This run uses the ASAP7 PDK with modified .lib files. The gates' delay, capacitance and power values were changed, so the results differ from those of the original ASAP7. The other PDK files (.lef, .gds, wire RC) are unchanged.

**config.mk**
```make
export PLATFORM = asap7
export DESIGN_NAME = adr_sequencer
export DESIGN_NICKNAME = d
export VERILOG_FILES = /design/src/rtl/adr_sequencer.sv
export SDC_FILE = /design/constraint.sdc
export NUM_CORES = 1
export LEC_CHECK = 0
export BUFFER_PORTS_ARGS = -buffer_cell BUFx4_ASAP7_75t_R
export CORE_ASPECT_RATIO = 2
export CORE_UTILIZATION = 48
export CORNER = WC
export CTS_CLUSTER_SIZE = 16
export DETAILED_ROUTE_END_ITERATION = 16
export PLACE_DENSITY = 0.7
export SYNTH_ARGS = -nofsm -noshare
export SYNTH_HDL_FRONTEND = slang
export SYNTH_SLANG_ARGS = --single-unit
export TNS_END_PERCENT = 5
export WC_NLDM_LIB_FILES = /design/modified/asap7sc7p5t_AO_RVT_SS_nldm_211120.lib /design/modified/asap7sc7p5t_INVBUF_RVT_SS_nldm_220122.lib /design/modified/asap7sc7p5t_OA_RVT_SS_nldm_211120.lib /design/modified/asap7sc7p5t_SIMPLE_RVT_SS_nldm_211120.lib /design/modified/asap7sc7p5t_SEQ_RVT_SS_nldm_220123.lib
```
**constraint.sdc**
```tcl
# times in ps, capacitances in fF
create_clock -name iClk -period 1160 [get_ports iClk]
set_clock_uncertainty 20 [all_clocks]
set_input_delay 116 -clock iClk [delete_from_list [all_inputs] [get_ports iClk]]
set_output_delay 116 -clock iClk [all_outputs]
set_load 1 [all_outputs]
```
**src/rtl/adr_sequencer.sv**
```systemverilog
// adr_sequencer: drives ADR_TRIGGER_N to the PCH on a power-fail event, waits
// for ADR_COMPLETE (plus an eADR cache-flush hold), then pulses the ADR ack.
// Optional feature macro: ADR_SEQ_DEBUG_CNT_EN (trigger/timeout event counters).
module adr_sequencer #(
  parameter int unsigned ADR_TIMEOUT_CYC = 2000,
  parameter int unsigned EADR_HOLD_CYC   = 100,
  parameter int unsigned ACK_PULSE_CYC   = 4
) (
  input  logic       iClk,
  input  logic       iRst_n,
  input  logic       iAdrMode0,
  input  logic       iAdrMode1,
  input  logic       iAdrComplete,
  input  logic       iPwrFail_n,
  input  logic       iSlpS3_n,
  output logic       oAdrTrigger_n,
  output logic       oAdrAck,
  output logic       oAdrBusy,
  output logic       oAdrTimeout,
  output logic       oAdrDone,
  output logic [2:0] oState,
  output logic [7:0] oAdrEvtCnt
);

  localparam int unsigned MAX_AB  = (ADR_TIMEOUT_CYC > EADR_HOLD_CYC) ? ADR_TIMEOUT_CYC : EADR_HOLD_CYC;
  localparam int unsigned MAX_CYC = (MAX_AB > ACK_PULSE_CYC) ? MAX_AB : ACK_PULSE_CYC;
  localparam int unsigned CNT_W   = $clog2(MAX_CYC + 1);

  localparam logic [CNT_W-1:0] TO_LAST   = CNT_W'(ADR_TIMEOUT_CYC - 1);
  localparam logic [CNT_W-1:0] HOLD_LAST = CNT_W'(EADR_HOLD_CYC - 1);
  localparam logic [CNT_W-1:0] ACK_LAST  = CNT_W'(ACK_PULSE_CYC - 1);

  localparam logic [1:0] MODE_LEGACY = 2'b01;
  localparam logic [1:0] MODE_EADR   = 2'b10;

  typedef enum logic [2:0] {
    S_IDLE    = 3'd0,
    S_TRIGGER = 3'd1,
    S_WAIT    = 3'd2,
    S_HOLD    = 3'd3,
    S_ACK     = 3'd4,
    S_DONE    = 3'd5,
    S_TIMEOUT = 3'd6
  } state_t;

  logic             r_pf_s1, r_pf_s2;
  logic             r_cm_s1, r_cm_s2, r_cm_s3;
  state_t           r_state, w_state_nxt;
  logic [CNT_W-1:0] r_cnt;
  logic [1:0]       r_mode;
  logic [1:0]       w_mode_in;
  logic             w_mode_ok, w_rise;
  logic             r_trig_n, r_ack, r_busy, r_timeout, r_done;
  logic             w_trig_n_nxt, w_ack_nxt, w_busy_nxt, w_timeout_nxt, w_done_nxt;

  assign w_mode_in = {iAdrMode1, iAdrMode0};
  assign w_mode_ok = (w_mode_in == MODE_LEGACY) || (w_mode_in == MODE_EADR);
  assign w_rise    = r_cm_s2 & ~r_cm_s3;

  // Two-flop synchronizers; third complete stage gives the rising-edge reference
  always_ff @(posedge iClk or negedge iRst_n) begin
    if (!iRst_n) begin
      r_pf_s1 <= 1'b1;
      r_pf_s2 <= 1'b1;
      r_cm_s1 <= 1'b0;
      r_cm_s2 <= 1'b0;
      r_cm_s3 <= 1'b0;
    end else begin
      r_pf_s1 <= iPwrFail_n;
      r_pf_s2 <= r_pf_s1;
      r_cm_s1 <= iAdrComplete;
      r_cm_s2 <= r_cm_s1;
      r_cm_s3 <= r_cm_s2;
    end
  end

  // State register, shared per-state cycle counter and captured mode
  always_ff @(posedge iClk or negedge iRst_n) begin
    if (!iRst_n) begin
      r_state <= S_IDLE;
      r_cnt   <= '0;
      r_mode  <= 2'b00;
    end else begin
      r_state <= w_state_nxt;
      r_cnt   <= (w_state_nxt != r_state) ? '0 : r_cnt + CNT_W'(1);
      if (r_state == S_IDLE && w_state_nxt == S_TRIGGER) r_mode <= w_mode_in;
    end
  end

  // Next-state logic; S3 exit aborts any active state, complete edge beats timeout
  always_comb begin
    w_state_nxt = r_state;
    case (r_state)
      S_IDLE:    if (!r_pf_s2 && iSlpS3_n && w_mode_ok) w_state_nxt = S_TRIGGER;
      S_TRIGGER: w_state_nxt = S_WAIT;
      S_WAIT: begin
        if (w_rise)                 w_state_nxt = (r_mode == MODE_EADR) ? S_HOLD : S_ACK;
        else if (r_cnt == TO_LAST)  w_state_nxt = S_TIMEOUT;
      end
      S_HOLD:    if (r_cnt == HOLD_LAST) w_state_nxt = S_ACK;
      S_ACK:     if (r_cnt == ACK_LAST)  w_state_nxt = S_DONE;
      S_DONE:    if (!iSlpS3_n) w_state_nxt = S_IDLE;
      S_TIMEOUT: if (!iSlpS3_n) w_state_nxt = S_IDLE;
      default:   w_state_nxt = S_IDLE;
    endcase
    if (!iSlpS3_n && (r_state == S_TRIGGER || r_state == S_WAIT ||
                      r_state == S_HOLD    || r_state == S_ACK))
      w_state_nxt = S_IDLE;
  end

  // Output decode from the next state so registered outputs align with oState
  always_comb begin
    w_trig_n_nxt  = 1'b1;
    w_ack_nxt     = 1'b0;
    w_busy_nxt    = 1'b0;
    w_timeout_nxt = 1'b0;
    w_done_nxt    = 1'b0;
    case (w_state_nxt)
      S_TRIGGER, S_WAIT, S_HOLD: begin
        w_trig_n_nxt = 1'b0;
        w_busy_nxt   = 1'b1;
      end
      S_ACK: begin
        w_trig_n_nxt = 1'b0;
        w_busy_nxt   = 1'b1;
        w_ack_nxt    = 1'b1;
      end
      S_DONE:    w_done_nxt    = 1'b1;
      S_TIMEOUT: w_timeout_nxt = 1'b1;
      default:   ;
    endcase
  end

  // Output registers
  always_ff @(posedge iClk or negedge iRst_n) begin
    if (!iRst_n) begin
      r_trig_n  <= 1'b1;
      r_ack     <= 1'b0;
      r_busy    <= 1'b0;
      r_timeout <= 1'b0;
      r_done    <= 1'b0;
    end else begin
      r_trig_n  <= w_trig_n_nxt;
      r_ack     <= w_ack_nxt;
      r_busy    <= w_busy_nxt;
      r_timeout <= w_timeout_nxt;
      r_done    <= w_done_nxt;
    end
  end

  assign oAdrTrigger_n = r_trig_n;
  assign oAdrAck       = r_ack;
  assign oAdrBusy      = r_busy;
  assign oAdrTimeout   = r_timeout;
  assign oAdrDone      = r_done;
  assign oState        = r_state;

`ifdef ADR_SEQ_DEBUG_CNT_EN
  logic [3:0] r_trg_cnt, r_to_cnt;

  // Saturating trigger/timeout entry counters, cleared only by reset
  always_ff @(posedge iClk or negedge iRst_n) begin
    if (!iRst_n) begin
      r_trg_cnt <= 4'h0;
      r_to_cnt  <= 4'h0;
    end else begin
      if (r_state != S_TRIGGER && w_state_nxt == S_TRIGGER && r_trg_cnt != 4'hF)
        r_trg_cnt <= r_trg_cnt + 4'd1;
      if (r_state != S_TIMEOUT && w_state_nxt == S_TIMEOUT && r_to_cnt != 4'hF)
        r_to_cnt <= r_to_cnt + 4'd1;
    end
  end

  assign oAdrEvtCnt = {r_trg_cnt, r_to_cnt};
`else
  assign oAdrEvtCnt = 8'h00;
`endif

endmodule

```
**asap7_excerpts/config.mk**
```make
# From asap7/config.mk (excerpt)
# A value set with ?= is a default, which the design's own settings replace.
export DONT_USE_CELLS          = *x1p*_ASAP7* *xp*_ASAP7*
export DONT_USE_CELLS          += SDF* ICG*
export IO_PLACER_H             ?= M4
export IO_PLACER_V             ?= M5
export PLACE_DENSITY ?= 0.60
export MIN_ROUTING_LAYER       ?= M2
export MIN_CLK_ROUTING_LAYER   ?= M4
export MAX_ROUTING_LAYER       ?= M7
```
**asap7_excerpts/tech.lef**
```lef
# From asap7/lef/asap7_tech_1x_201209.lef (excerpt)
LAYER M2
  TYPE ROUTING ;
  DIRECTION HORIZONTAL ;
  WIDTH 0.018 ;
  PITCH 0.045 0.036 ;
END M2
LAYER M3
  TYPE ROUTING ;
  DIRECTION VERTICAL ;
  PITCH 0.036 ;
  WIDTH 0.018 ;
END M3
LAYER M4
  TYPE ROUTING ;
  DIRECTION HORIZONTAL ;
  PITCH 0.048 ;
  WIDTH 0.024 ;
END M4
LAYER M5
  TYPE ROUTING ;
  DIRECTION VERTICAL ;
  PITCH 0.048 ;
  WIDTH 0.024 ;
END M5
LAYER M6
  TYPE ROUTING ;
  DIRECTION HORIZONTAL ;
  PITCH 0.064 ;
  WIDTH 0.032 ;
END M6
LAYER M7
  TYPE ROUTING ;
  DIRECTION VERTICAL ;
  PITCH 0.064 ;
  WIDTH 0.032 ;
  TYPE ROUTING ;
  DIRECTION VERTICAL ;
END M7
# From asap7/lef/asap7sc7p5t_28_R_1x_220121a.lef (excerpt)
SITE asap7sc7p5t
  CLASS CORE ;
  SIZE 0.054 BY 0.270 ;
END asap7sc7p5t
```
**asap7_excerpts/setRC.tcl**
```tcl
# From asap7/setRC.tcl (excerpt)
# kohm/um and fF/um, for estimates until the routed wires are extracted.
set_layer_rc -layer M2 -resistance 4.62311E-02 -capacitance 1.84542E-01
set_layer_rc -layer M3 -resistance 3.63251E-02 -capacitance 1.53955E-01
set_layer_rc -layer M4 -resistance 2.03083E-02 -capacitance 1.89434E-01
set_layer_rc -layer M5 -resistance 1.93005E-02 -capacitance 1.71593E-01
set_layer_rc -layer M6 -resistance 1.18619E-02 -capacitance 1.76146E-01
set_layer_rc -layer M7 -resistance 1.25311E-02 -capacitance 1.47030E-01
set_wire_rc -signal -resistance 3.23151E-02 -capacitance 1.73323E-01
set_wire_rc -clock -resistance 5.13971E-02 -capacitance 1.44549E-01
```
**asap7_excerpts/modified/cells.lib**
```liberty
/* modified .lib (not the original values) */
/* Excerpt of the modified library that the flow read. Cells: for some kinds of gate, the type with
   the most total area after synthesis of the first run. Some cells of the worst setup path after
   layout of the first run are included. Some of that path's arcs have their delay table, with only
   the index points near the path's slews and loads. Of an arc's conditions, only those that set its
   delay on the path are kept. Further tables are examples, with their first few index points only.
   Units and nominal conditions, the same in each file, are given once. Other cells, attributes and
   tables are omitted. */
/* /design/modified/asap7sc7p5t_AO_RVT_SS_nldm_211120.lib (modified) */
library (asap7sc7p5t_AO_RVT_SS_nldm_211120) {
  delay_model : table_lookup;
  capacitive_load_unit (1,ff);
  leakage_power_unit : "1pW";
  time_unit : "1ps";
  voltage_unit : "1V";
  input_threshold_pct_fall : 50;
  input_threshold_pct_rise : 50;
  nom_voltage : 0.63;
  output_threshold_pct_fall : 50;
  output_threshold_pct_rise : 50;
  slew_lower_threshold_pct_fall : 10;
  slew_lower_threshold_pct_rise : 10;
  slew_upper_threshold_pct_fall : 90;
  slew_upper_threshold_pct_rise : 90;
  lu_table_template (delay_template_7x7_x1) {
    variable_1 : input_net_transition;
    variable_2 : total_output_net_capacitance;
  }
  cell (AOI211x1_ASAP7_75t_R) {
    area : 0.17496;
    pin (Y) {
      direction : output;
      function : "(!A1 * !B * !C) + (!A2 * !B * !C)";
      max_capacitance : 46.08;
      timing () {
        related_pin : "C";
        timing_sense : negative_unate;
        timing_type : combinational;
        when : "(!A1 * A2 * !B)";
        cell_rise (delay_template_7x7_x1) {
          index_1 ("20, 40");
          index_2 ("2.88, 5.76, 11.52");
          values ( \
            "62.37, 102.247, 181.285", \
            "70.5854, 110.068, 189.293" \
          );
        }
      }
    }
    pin (A1) {
      direction : input;
      capacitance : 0.760731;
    }
    pin (A2) {
      direction : input;
      capacitance : 0.842862;
    }
    pin (B) {
      direction : input;
      capacitance : 0.820116;
    }
    pin (C) {
      direction : input;
      capacitance : 0.904409;
    }
  }
  cell (AOI21x1_ASAP7_75t_R) {
    area : 0.11664;
    leakage_power () {
      value : 723.508;
    }
    pin (Y) {
      direction : output;
      function : "(!A1 * !B) + (!A2 * !B)";
      max_capacitance : 23.04;
    }
    pin (A1) {
      direction : input;
      capacitance : 1.02945;
    }
    pin (A2) {
      direction : input;
      capacitance : 0.885352;
    }
    pin (B) {
      direction : input;
      capacitance : 1.06635;
    }
  }
}
/* /design/modified/asap7sc7p5t_INVBUF_RVT_SS_nldm_220122.lib (modified) */
library (asap7sc7p5t_INVBUF_RVT_SS_nldm_211120) {
  lu_table_template (delay_template_7x7_x1) {
    variable_1 : input_net_transition;
    variable_2 : total_output_net_capacitance;
  }
  power_lut_template (power_template_7x7_x1) {
    variable_1 : input_transition_time;
    variable_2 : total_output_net_capacitance;
  }
  cell (BUFx2_ASAP7_75t_R) {
    area : 0.0729;
    leakage_power () {
      value : 1395.57;
    }
    pin (Y) {
      direction : output;
      function : "A";
      max_capacitance : 92.16;
      timing () {
        related_pin : "A";
        timing_sense : positive_unate;
        timing_type : combinational;
        cell_rise (delay_template_7x7_x1) {
          index_1 ("5, 10, 20");
          index_2 ("1.44, 2.88, 5.76");
          values ( \
            "24.8952, 30.2989, 40.1527", \
            "26.8303, 32.2581, 42.0105", \
            "30.4949, 35.8738, 45.7367" \
          );
        }
      }
      internal_power () {
        related_pin : "A";
        rise_power (power_template_7x7_x1) {
          index_1 ("5, 10");
          index_2 ("1.44, 2.88, 5.76");
          values ( \
            "0.101331, 0.105947, 0.109558", \
            "0.0999303, 0.104391, 0.108041" \
          );
        }
      }
    }
    pin (A) {
      direction : input;
      capacitance : 0.73949;
    }
  }
  cell (INVx1_ASAP7_75t_R) {
    area : 0.04374;
    leakage_power () {
      value : 579.87;
    }
    pin (Y) {
      direction : output;
      function : "!A";
      max_capacitance : 46.08;
      timing () {
        related_pin : "A";
        timing_sense : negative_unate;
        timing_type : combinational;
        cell_rise (delay_template_7x7_x1) {
          index_1 ("5, 10, 20");
          index_2 ("0.72, 1.44, 2.88");
          values ( \
            "14.904, 21.935, 35.818", \
            "17.5583, 24.6377, 38.5366", \
            "22.815, 30.0432, 43.9734" \
          );
        }
      }
    }
    pin (A) {
      direction : input;
      capacitance : 0.659793;
    }
  }
}
/* /design/modified/asap7sc7p5t_OA_RVT_SS_nldm_211120.lib (modified) */
library (asap7sc7p5t_OA_RVT_SS_nldm_211120) {
  lu_table_template (delay_template_7x7_x1) {
    variable_1 : input_net_transition;
    variable_2 : total_output_net_capacitance;
  }
  power_lut_template (power_template_7x7_x1) {
    variable_1 : input_transition_time;
    variable_2 : total_output_net_capacitance;
  }
  cell (OA211x2_ASAP7_75t_R) {
    area : 0.11664;
    leakage_power () {
      value : 920.335;
    }
    pin (Y) {
      direction : output;
      function : "(A1 * B * C) + (A2 * B * C)";
      max_capacitance : 92.16;
      timing () {
        related_pin : "A2";
        timing_sense : positive_unate;
        timing_type : combinational;
        cell_fall (delay_template_7x7_x1) {
          index_1 ("80, 160");
          index_2 ("1.44, 2.88, 5.76");
          values ( \
            "94.5302, 102.685, 115.723", \
            "118.804, 127.598, 141.136" \
          );
        }
      }
      internal_power () {
        related_pin : "C";
        when : "(!A1 * A2 * B)";
        rise_power (power_template_7x7_x1) {
          index_1 ("5, 10, 20");
          index_2 ("1.44, 2.88");
          values ( \
            "0.129784, 0.133185", \
            "0.129173, 0.132584", \
            "0.128099, 0.131781" \
          );
        }
      }
    }
    pin (A1) {
      direction : input;
      capacitance : 0.552072;
    }
    pin (A2) {
      direction : input;
      capacitance : 0.587312;
    }
    pin (B) {
      direction : input;
      capacitance : 0.445229;
    }
    pin (C) {
      direction : input;
      capacitance : 0.45769;
    }
  }
}
/* /design/modified/asap7sc7p5t_SIMPLE_RVT_SS_nldm_211120.lib (modified) */
library (asap7sc7p5t_SIMPLE_RVT_SS_nldm_211120) {
  lu_table_template (delay_template_7x7_x1) {
    variable_1 : input_net_transition;
    variable_2 : total_output_net_capacitance;
  }
  cell (AND5x1_ASAP7_75t_R) {
    area : 0.11664;
    leakage_power () {
      value : 587.309;
    }
    pin (Y) {
      direction : output;
      function : "(A * B * C * D * E)";
      max_capacitance : 368.64;
      timing () {
        related_pin : "C";
        timing_sense : positive_unate;
        timing_type : combinational;
        cell_rise (delay_template_7x7_x1) {
          index_1 ("160, 320");
          index_2 ("5.76, 11.52");
          values ( \
            "160.425, 213.267", \
            "184.284, 237.374" \
          );
        }
      }
    }
    pin (A) {
      direction : input;
      capacitance : 0.567608;
    }
    pin (B) {
      direction : input;
      capacitance : 0.511041;
    }
    pin (C) {
      direction : input;
      capacitance : 0.509479;
    }
    pin (D) {
      direction : input;
      capacitance : 0.509139;
    }
    pin (E) {
      direction : input;
      capacitance : 0.554003;
    }
  }
  cell (NAND2x1_ASAP7_75t_R) {
    area : 0.08748;
    leakage_power () {
      value : 438.557;
    }
    pin (Y) {
      direction : output;
      function : "(!A) + (!B)";
      max_capacitance : 46.08;
    }
    pin (A) {
      direction : input;
      capacitance : 1.17462;
    }
    pin (B) {
      direction : input;
      capacitance : 1.17404;
    }
  }
  cell (NAND2x2_ASAP7_75t_R) {
    area : 0.1458;
    pin (Y) {
      direction : output;
      function : "(!A) + (!B)";
      max_capacitance : 92.16;
      timing () {
        related_pin : "A";
        timing_sense : negative_unate;
        timing_type : combinational;
        cell_rise (delay_template_7x7_x1) {
          index_1 ("160, 320");
          index_2 ("1.44, 2.88, 5.76");
          values ( \
            "80.1673, 97.0383, 124.459", \
            "109.834, 132.212, 170.317" \
          );
        }
      }
    }
    pin (A) {
      direction : input;
      capacitance : 2.27485;
    }
    pin (B) {
      direction : input;
      capacitance : 2.42691;
    }
  }
  cell (NOR3x1_ASAP7_75t_R) {
    area : 0.16038;
    leakage_power () {
      value : 1385.44;
    }
    pin (Y) {
      direction : output;
      function : "(!A * !B * !C)";
      max_capacitance : 46.08;
    }
    pin (A) {
      direction : input;
      capacitance : 1.84261;
    }
    pin (B) {
      direction : input;
      capacitance : 1.78614;
    }
    pin (C) {
      direction : input;
      capacitance : 1.71891;
    }
  }
  cell (NOR3x2_ASAP7_75t_R) {
    area : 0.2916;
    pin (Y) {
      direction : output;
      function : "(!A * !B * !C)";
      max_capacitance : 92.16;
      timing () {
        related_pin : "C";
        timing_sense : negative_unate;
        timing_type : combinational;
        cell_fall (delay_template_7x7_x1) {
          index_1 ("20, 40, 80");
          index_2 ("1.44, 2.88, 5.76, 11.52");
          values ( \
            "31.2584, 36.9374, 47.8967, 68.9705", \
            "42.2563, 48.2619, 59.3757, 79.8591", \
            "58.6376, 66.7993, 80.6307, 103.23" \
          );
        }
      }
    }
    pin (A) {
      direction : input;
      capacitance : 3.73013;
    }
    pin (B) {
      direction : input;
      capacitance : 3.63082;
    }
    pin (C) {
      direction : input;
      capacitance : 3.33791;
    }
  }
  cell (OR5x1_ASAP7_75t_R) {
    area : 0.11664;
    leakage_power () {
      value : 401.561;
    }
    pin (Y) {
      direction : output;
      function : "(A) + (B) + (C) + (D) + (E)";
      max_capacitance : 46.08;
      timing () {
        related_pin : "E";
        timing_sense : positive_unate;
        timing_type : combinational;
        cell_rise (delay_template_7x7_x1) {
          index_1 ("80, 160");
          index_2 ("1.44, 2.88, 5.76");
          values ( \
            "62.479, 73.1928, 93.7772", \
            "80.7288, 91.5912, 112.154" \
          );
        }
      }
    }
    pin (A) {
      direction : input;
      capacitance : 0.526533;
    }
    pin (B) {
      direction : input;
      capacitance : 0.473866;
    }
    pin (C) {
      direction : input;
      capacitance : 0.472181;
    }
    pin (D) {
      direction : input;
      capacitance : 0.473577;
    }
    pin (E) {
      direction : input;
      capacitance : 0.51412;
    }
  }
  cell (TIEHIx1_ASAP7_75t_R) {
    area : 0.04374;
    leakage_power () {
      value : 0.519119;
    }
    pin (H) {
      direction : output;
      function : "1";
    }
  }
  cell (XOR2x2_ASAP7_75t_R) {
    area : 0.16038;
    leakage_power () {
      value : 1415.36;
    }
    pin (Y) {
      direction : output;
      function : "(A * !B) + (!A * B)";
      max_capacitance : 92.16;
      timing () {
        related_pin : "A";
        timing_sense : positive_unate;
        timing_type : combinational;
        when : "!B";
        cell_rise (delay_template_7x7_x1) {
          index_1 ("5, 10, 20");
          index_2 ("1.44, 2.88, 5.76");
          values ( \
            "49.2428, 58.3446, 74.0269", \
            "51.4142, 60.4965, 76.1677", \
            "55.1546, 64.2366, 79.8825" \
          );
        }
      }
    }
    pin (A) {
      direction : input;
      capacitance : 0.940453;
    }
    pin (B) {
      direction : input;
      capacitance : 1.00028;
    }
  }
}
/* /design/modified/asap7sc7p5t_SEQ_RVT_SS_nldm_220123.lib (modified) */
library (asap7sc7p5t_SEQ_RVT_SS_nldm_220123) {
  lu_table_template (delay_template_7x7) {
    variable_1 : input_net_transition;
    variable_2 : total_output_net_capacitance;
  }
  power_lut_template (passive_power_template_7x1) {
    variable_1 : input_transition_time;
  }
  cell (DFFASRHQNx1_ASAP7_75t_R) {
    area : 0.37908;
    leakage_power () {
      value : 1801.98;
    }
    pin (QN) {
      direction : output;
      function : "IQN";
      max_capacitance : 46.08;
      timing () {
        related_pin : "CLK";
        timing_sense : non_unate;
        timing_type : rising_edge;
        cell_fall (delay_template_7x7) {
          index_1 ("40, 80");
          index_2 ("5.76, 11.52, 23.04");
          values ( \
            "173.835, 215.386, 289.221", \
            "187.899, 229.456, 303.225" \
          );
        }
      }
    }
    pin (CLK) {
      direction : input;
      capacitance : 0.455681;
      internal_power () {
        when : "(!D * !RESETN * !SETN * !QN)";
        rise_power (passive_power_template_7x1) {
          index_1 ("5, 10, 20");
          values ( \
            "0.127361, 0.126418, 0.124924" \
          );
        }
      }
    }
    pin (D) {
      direction : input;
      capacitance : 0.554202;
    }
    pin (RESETN) {
      direction : input;
      capacitance : 0.739226;
    }
    pin (SETN) {
      direction : input;
      capacitance : 1.07773;
    }
    ff (IQN,IQNN) {
      clear : "!SETN";
      clocked_on : "CLK";
      next_state : "!D";
      preset : "!RESETN";
    }
  }
}
```
The following results are with the modified .lib, not the original.
; ---- Use of the excerpt's cells after synthesis of the first run
[synth_cell_usage]
columns = lib_cell, n, total_area_um2
row1 = DFFASRHQNx1, 26, 9.856
row2 = OA211x2, 8, 0.933
row3 = BUFx2, 11, 0.802
row4 = AND5x1, 6, 0.700
row5 = NAND2x1, 8, 0.700
row6 = INVx1, 15, 0.656
row7 = XOR2x2, 4, 0.642
row8 = OR5x1, 5, 0.583
row9 = AOI21x1, 4, 0.467
row10 = NAND2x2, 3, 0.437
row11 = NOR3x1, 2, 0.321
row12 = NOR3x2, 1, 0.292
row13 = AOI211x1, 1, 0.175
row14 = TIEHIx1, 1, 0.044
row15 = other types (26), 57, 6.313
row16 = total, 152, 22.920

; ---- Slew, load and delay along the final worst setup path of the first run
; Loads are pin plus wire capacitance. Wire resistance can move a delay away from a plain table lookup.
[layout_path_start]
kind = reg2reg
launch_clk_at_ps = 81.2
[layout_path_arcs]
columns = lib_cell, pins, edge_in_out, wire_delay_in_ps, input_slew_ps, fanout, output_load_fF, arc_delay_ps
row1 = DFFASRHQNx1, CLK to QN, rise to fall, 0.0, 74.2, 10, 9.85, 214.8
row2 = NAND2x2, A to Y, fall to rise, 1.2, 167.4, 3, 3.00, 99.7
row3 = OR5x1, E to Y, rise to rise, 0.2, 109.8, 1, 3.34, 83.2
row4 = NOR3x2, C to Y, rise to fall, 0.3, 61.7, 4, 5.15, 68.1
row5 = OA211x2, A2 to Y, fall to fall, 0.4, 99.3, 1, 1.06, 98.2
row6 = AOI211x1, C to Y, fall to rise, 0.1, 36.7, 11, 8.30, 143.2
row7 = AND5x1, C to Y, rise to rise, 1.1, 295.6, 1, 0.79, 134.8
[layout_path_end]
t_arrival_ps = 926.6
required_ps = 1184.5
slack_ps = 257.9

The following results are with the modified .lib, not the original.
==> results of run 1 <==
## metrics by stage
stage	util	hold slack, ps	instances	total power, uW	area, sq um
after detailed placement	0.581	76.5	255	64.5	26.7
final	0.592	21.7	262	73.0	27.2
after floorplan	-	41.6	184	58.7	24.3
after CTS	0.589	0.102	260	73.0	27.0
after global routing	0.592	20.9	262	76.2	27.2
after global placement	0.581	75.3	255	63.7	26.7
## final cells by class
class / count / area (sq um) / area share
tie: 34 / 1.49 / 0.0547
sequential: 26 / 9.86 / 0.362
multi-input combinational: 93 / 11.0 / 0.405
tap: 70 / 2.04 / 0.0751
timing repair buffer: 18 / 1.72 / 0.0633
clock inverter: 1 / 0.0729 / 0.00268
inverter: 17 / 0.773 / 0.0284
clock buffer: 3 / 0.219 / 0.00804
## where the power goes
part / total (uW) / switching, uW / internal, uW
Clock: 8.49 / 6.76 / 1.73
Combinational: 45.1 / 27.4 / 17.6
Sequential: 19.5 / 5.94 / 13.5
Total: 73.0 / 40.1 / 32.8
## how the worst max path moves through the flow
stage / startpoint / to / slack [ps]
CTS: oState[1] / r_cnt[8] / 264
detailed placement: oState[1] / r_cnt[8] / 280
floorplan: r_cnt[2] / r_cnt[6] / 439
global placement: oState[1] / r_cnt[8] / 290
global route: oState[0] / r_cnt[6] / 247
finish: oState[1] / r_cnt[8] / 258
## per-layer routing
layer | vias up | wire, um | GRT usage
M4 | 21 | 21 | 0.00954
M3 | 89 | 257 | 0.165
M1 | 577 | - | -
M7 | - | 0 | 0
M6 | 0 | 0 | 0
M2 | 852 | 112 | 0.109
M5 | 0 | 18 | 0.0245
## critical path, delay by kind of cell, from the launching register on
| family | cells | cell delay, ps |
|---|---|---|
| AOI/OAI and AO/OA | 2 | 241 |
| and+or+nand+nor | 4 | 386 |
| DFF | 1 | 215 |
## synthesized netlist by cell type, types with 4 or more instances
master	instances	area [sq um]
AND3x1	5	0.437
AND4x1	5	0.510
AND5x1	6	0.700
AO21x1	4	0.350
AOI21x1	4	0.467
BUFx2	11	0.802
DFFASRHQNx1	26	9.86
INVx1	15	0.656
NAND2x1	8	0.700
OA211x2	8	0.933
OR2x2	5	0.437
OR3x1	6	0.525
OR5x1	5	0.583
XOR2x2	4	0.642
## cell usage in the layout, fill, tap and decap left out, drive strengths merged
| cell | n |
|---|---|
| OA22 | 2 |
| AND2 | 3 |
| AOI21 | 4 |
| DFFASRHQN | 26 |
| NAND3 | 2 |
| OA211 | 8 |
| AOI211 | 1 |
| OAI22 | 1 |
| OAI21 | 2 |
| AND3 | 6 |
| TIELO | 8 |
| XNOR2 | 2 |
| NOR3 | 3 |
| OR3 | 6 |
| TIEHI | 26 |
| AND4 | 6 |
| AND5 | 8 |
| OR5 | 5 |
| XOR2 | 4 |
| NOR2 | 3 |
| INV | 18 |
| OR2 | 6 |
| BUF | 21 |
| NAND2 | 11 |
| AO21 | 5 |
| AO32 | 1 |
| OR4 | 2 |
| OA21 | 2 |
## logic make-up (layout without fill, tap and decap cells)
| group | count (synthesis) | count (layout) | synth area share |
|---|---|---|---|
| simple gates | 61 | 61 | 0.307 |
| buf+inv | 31 | 39 | 0.0852 |
| compound gates | 26 | 26 | 0.132 |
| flops | 26 | 26 | 0.430 |
| xor+xnor | 6 | 6 | 0.0426 |
| other cells | 2 | 34 | 0.00382 |
==> reports/qor.yml, run 1 <==
crit_fanout: 11
cp_slowest_cell: "DFFASRHQNx1"
routedWlPerCell_um: 1.56
worstRegToRegCells: 6
layout_setup_ws_ps: 258
ys_seq_area_frac: 0.430
initial_core_util: 0.499
ys_ff_latch: 26
worstMarginPinSlew_ps: 296
finalSetupViolations: 0
critPathArrivalTime_ps: 927
cap_viol_max_count: 0
cp-start-kind: "register"
num_rows: 35
required_ps: 1185
hp-class: "input pin to asynchronous set/reset pin"
postCtsSetupRepairBufs: 0
grt-ovfl-total: 0
h-tree-depth: 1
cts_buffer_depth: 2
gp_congestion: 0.551
vdd_drop_max_v: 0.00166
groute.usage.overall: 0.0646
yosys_most_used_dff: "DFFASRHQNx1"
fin_crit_sh: 0.778
cts_hold_buf: 1
fp.dieH_um: 11.8
syn-cell-area_sq_um: 22.9
netlist_instances: 152
via_count: 1539
syn_area_per_cell_sq_um: 0.151
antennaDiodeCount: 0
antenna_left: 0
regMostFlops: "r_cnt"
fp.dieW_um: 6.89
finalCriticalPeriod_ps: 902
drc: 0
firstDrtPassIters: 3
rsz0062_at_grt: "no"
drtIter0Drc: 83
first_global_vias: 1477
drive_gt1_frac: 0.313
cts_tree: "built"
clkTransAtPathRegs_ps: 74
cp-end-kind: "register"
p_leak_uw: 0.134
path_cells: "NAND2x2 > OR5x1 > NOR3x2 > OA211x2 > AOI211x1 > AND5x1"
ys_warn_count: 1
clock_latency_ps: 82
slew_headroom: 0.0763
powerDensity_nw_per_um2: 2690
nets: 200
ios: 23
dp_hpwl_um: 333
die_area_sq_um: 81.1
hold_violations: 0
vias_per_cell: 5.87
grt_pass1_wl_um: 676
cts_sinks: 26
crit-reg2reg-capture: "r_cnt[8]"
outcome: "finished, final reports clean"
nFillCells: 266
cts_inserted_buffers: 3
ctsResizeCount: 0
core_sq_um: 45.9
slowest_delay_ps: 215
slew_violations: 0
grt_max_degree: 27
area_growth_pct: 18.6
worst-r2r-setup-slack_ps: 258
critPathKind: "register to register"
ys_async_sr_fraction: 1.00
setup_tns_ps: 0
wl_um: 409
port_buffers: 14
place_ws_ps: 280
root_buffer: "BUFx2"
largest_reg_flops: 11
max_freq_mhz: 1110
yosysUniqueCellTypes: 40
timing.rr.start: "oState[1]"
No activity file was read; power rests on OpenSTA's default activity.
==> inputs of run 2 (changes only) <==
Settings changed: PLACE_DENSITY 0.7 to 0.72.
Clock period 1160 ps to 790 ps, I/O delays scaled along.
The following results are with the modified .lib, not the original.
==> reports/qor.yml, run 2 (synthesis gave the netlist of run 1 again) <==
finalCriticalPeriod_ps: 757
required_ps: 815
nFillCells: 250
final_cells: 273
grt-ovfl-total: 0
grt_max_degree: 24
critPathTopFamily: "simple AND/OR/NAND/NOR gates"
cp-start-kind: "register"
nets: 211
worstMarginPinSlew_ps: 171
cp.buffers_inverters: 3
routedWlPerCell_um: 1.60
initial_core_util: 0.499
switchingPower_uw: 60.7
cp_slowest_cell: "DFFASRHQNx1"
root_buffer: "BUFx2"
dp_hpwl_um: 338
cts_buffer_depth: 2
clock_latency_ps: 82
core_sq_um: 45.9
cts_sinks: 26
cell_internal_pwr_uw: 50.4
drc: 0
ios: 23
slew_headroom: 0.465
outcome: "finished, final reports clean"
vias_per_cell: 5.79
p_seq_frac: 0.241
fp.dieH_um: 11.8
rsz0062_at_grt: "no"
drive_gt1_frac: 0.350
path_cells: "BUFx3 > INVx2 > OR4x1 > NAND2x2 > NOR3x1 > AOI211x1 > BUFx2 > AND5x1"
finalSetupViolations: 0
regMostFlops: "r_cnt"
hold_violations: 0
layout_common_cells: "26 x DFFASRHQNx1, 26 x TIEHIx1, 17 x BUFx2"
port_buffers: 14
top_usage_layer: "M3"
drtIter0Drc: 37
hp-class: "input pin to asynchronous set/reset pin"
h-tree-depth: 1
max_freq_mhz: 1320
wl_um: 436
critPathArrivalTime_ps: 782
powerDensity_nw_per_um2: 3970
fp.dieW_um: 6.89
antenna_left: 0
gp_congestion: 0.520
antennaDiodeCount: 0
switching_share: 0.546
vdd_drop_max_v: 0.00219
cp-end-kind: "register"
cts_tree: "built"
fin_crit_sh: 0.958
use_m4: 0.0105
m2_usage: 0.119
p_leak_uw: 0.144
critPathKind: "register to register"
grt_pass1_wl_um: 712
firstDrtPassIters: 4
num_rows: 35
slowest_delay_ps: 168
via_count: 1582
groute.usage.overall: 0.0676
dpl.cell_count: 259
cap_viol_max_count: 0
crit_fanout: 11
cts_inserted_buffers: 3
first_global_vias: 1560
grtUsagem3: 0.172
area_growth_pct: 22.2
clockPowerShare: 0.110
setup_tns_ps: 0
slew_violations: 0
combPwrFrac: 0.649
die_area_sq_um: 81.1
largest_reg_flops: 11
clkTransAtPathRegs_ps: 72
## run 2: worst paths after layout
| path | start | endpoint | slack [ps] | depth (start not counted) |
|---|---|---|---|---|
| worst max-delay path | oState[1] | r_cnt[8] | 33 | 8 |
| worst min-delay path | iRst_n | r_pf_s2 | 16 | 4 |
| worst max register to register | oState[1] | r_cnt[8] | 33 | 8 |
| worst min register to register | r_cm_s1 | r_cm_s2 | 71 | 1 |
| max in group asynchronous | iRst_n | r_cm_s2 | 596 | 5 |
| min in group iClk | iAdrMode1 | r_mode[1] | 16 | 2 |
## run 2: power by group through the flow
| stage | Sequential (uW) | Combinational, uW | Clock (uW) |
|---|---|---|---|
| 2_1_floorplan | 26.4 | 59.8 | 0 |
| 6_report | 26.8 | 72.3 | 12.3 |
| 3_3_place_gp | 26.9 | 68.3 | 0 |
| 3_5_place_dp | 27.2 | 69.6 | 0 |
| 4_1_cts | 26.8 | 70.4 | 12.6 |
| 5_1_grt | 27.4 | 75.4 | 13.5 |
## run 2: metal layers
layer  share of wire  vias up  routed length, um
M4             0.055       30                 24
M5             0.041        0                 18
M1                 -      600                  -
M6                 0        0                  0
M2              0.29      861                128
M7                 0        -                  0
M3              0.61       91                264
## run 2: final cells by class
class	instances	area [sq um]	area share
inverters	17	0.773	0.0276
well taps	70	2.04	0.0729
tie cells	34	1.49	0.0531
flip-flops and latches	26	9.86	0.352
clock inverters	1	0.0729	0.00260
repair buffers	29	2.54	0.0906
multi-input cells	93	11.0	0.394
clock buffers	3	0.219	0.00781
## run 2: metrics by stage
step | power, uW | hold slack [ps] | util | instance area (sq um) | setup WS [ps]
after global placement | 95.2 | 74.2 | 0.587 | 27.0 | 43.8
after detailed placement | 96.9 | 74.4 | 0.587 | 27.0 | 37.2
after global routing | 116 | 9.88 | 0.610 | 28.0 | 8.09
after CTS | 110 | 13.3 | 0.606 | 27.8 | 22.5
final | 111 | 16.3 | 0.610 | 28.0 | 33.1
after floorplan | 86.2 | 4.59 | - | 24.3 | 68.6
## run 2: worst min-delay path, delay by kind of cell
kind	cells	cell delay, ps
buffers and inverters	4	109
## run 2: what timing repair did
item	CTS	global route
resized for setup	0	1
hold buffers	8	0
setup buffers	0	2
endpoints found under the setup margin	0	4
endpoints found under the hold margin	28	0
==> inputs of run 3 (changes only) <==
Settings changed: PLACE_DENSITY 0.72 to 0.7.
Clock period 790 ps to 927 ps, I/O delays scaled along.
The following results are with the modified .lib, not the original.
==> reports/qor.yml, run 3 (synthesis gave the netlist of run 1 again) <==
drtIter0Drc: 49
fin_util: 0.598
vdd_drop_max_v: 0.00111
grt_pass1_wl_um: 707
cts_buffer_depth: 2
grt-ovfl-total: 0
cp_slowest_cell: "DFFASRHQNx1"
grt_max_degree: 21
gp_congestion: 0.536
max_freq_mhz: 1190
rsz0062_at_grt: "no"
critPathArrivalTime_ps: 866
clock_latency_ps: 84
whs_ps: 7.19
setup_tns_ps: 0
dp_hpwl_um: 346
powerDensity_nw_per_um2: 3370
h-tree-depth: 1
groute.usage.overall: 0.0671
ios: 23
area_growth_pct: 19.9
finalCriticalPeriod_ps: 840
slowest_delay_ps: 219
slew_headroom: 0.304
cts_inserted_buffers: 3
cp-end-kind: "register"
largest_reg_flops: 11
hp-class: "input pin to register"
regMostFlops: "r_cnt"
core_sq_um: 45.9
fin_crit_sh: 0.907
drc: 0
p_leak_uw: 0.137
firstDrtPassIters: 2
first_global_vias: 1556
cap_viol_max_count: 0
path_cells: "NAND2x2 > OR5x1 > NOR3x2 > OA211x2 > AOI211x1 > BUFx2 > AND5x1"
outcome: "finished, final reports clean"
nets: 204
layout_common_cells: "26 x DFFASRHQNx1, 26 x TIEHIx1, 15 x INVx1"
cts_tree: "built"
fp.dieW_um: 6.89
wl_um: 435
via_count: 1579
port_buffers: 14
place_ws_ps: 112
layout_setup_ws_ps: 86.6
finalSetupViolations: 0
antennaDiodeCount: 0
root_buffer: "BUFx2"
crit_fanout: 11
slew_violations: 0
ctsResizeCount: 0
die_area_sq_um: 81.1
postCtsSetupRepairBufs: 0
required_ps: 952
fp.dieH_um: 11.8
routedWlPerCell_um: 1.64
cts_sinks: 26
initial_core_util: 0.499
drive_gt1_frac: 0.327
hold_violations: 0
critPathKind: "register to register"
vias_per_cell: 5.94
num_rows: 35
antenna_left: 0
clkTransAtPathRegs_ps: 77
cts_hold_buf: 5
cp-start-kind: "register"
worstMarginPinSlew_ps: 223
nFillCells: 270
## run 3: cell count changes in the layout (fill, tap and decap cells not counted)
cell and delta:
BUFx2 -6, BUFx3 -1
## run 3: worst max-delay path: cells and delay by family, from the launching register on
| family | cells | cell delay [ps] |
|---|---|---|
| simple gates | 4 | 350 |
| buf+inv | 1 | 72 |
| flops | 1 | 219 |
| compound gates | 2 | 139 |
## run 3: power breakdown
group	total [uW]	switching, uW	internal, uW
clock	10.7	8.57	2.17
combinational	56.9	34.4	22.4
sequential	25.1	8.15	16.9
total	92.7	51.1	41.5
## run 3: path summary, 6_finish.rpt
kind / startpoint / endpoint / slack [ps] / cells past startpoint
max: oState[1] / r_cnt[9] / 87 / 7
min in group asynchronous: iRst_n / r_cnt[0] / 15 / 3
max reg2reg: oState[1] / r_cnt[9] / 87 / 7
min: iAdrComplete / r_cm_s1 / 7 / 2
max in group asynchronous: iRst_n / r_cm_s3 / 767 / 4
min reg2reg: r_cm_s1 / r_cm_s2 / 73 / 1
## run 3: final cells by class
class	count	area [sq um]	area share
Clock buffer	3	0.219	0.00796
Inverter	17	0.773	0.0281
Clock inverter	1	0.0729	0.00265
Multi-Input combinational cell	93	11.0	0.401
Sequential cell	26	9.86	0.359
Tie cell	34	1.49	0.0541
Tap cell	70	2.04	0.0743
Timing Repair Buffer	22	2.01	0.0732
## run 3: routing by layer
metal  part of all wire  global-route usage  wire [um]
M5                0.044              0.0265         19
M2                 0.29               0.111        126
M7                    0                   0          0
M3                 0.62               0.173        268
M4                0.048              0.0100         21
M6                    0                   0          0
## run 3: through the flow
step | instances | cell area [sq um] | power (uW)
finish | 266 | 27.5 | 92.7
floorplan | 184 | 24.3 | 73.5
CTS | 265 | 27.4 | 92.7
global placement | 256 | 26.8 | 80.4
detailed placement | 256 | 26.8 | 81.7
global route | 266 | 27.5 | 96.7
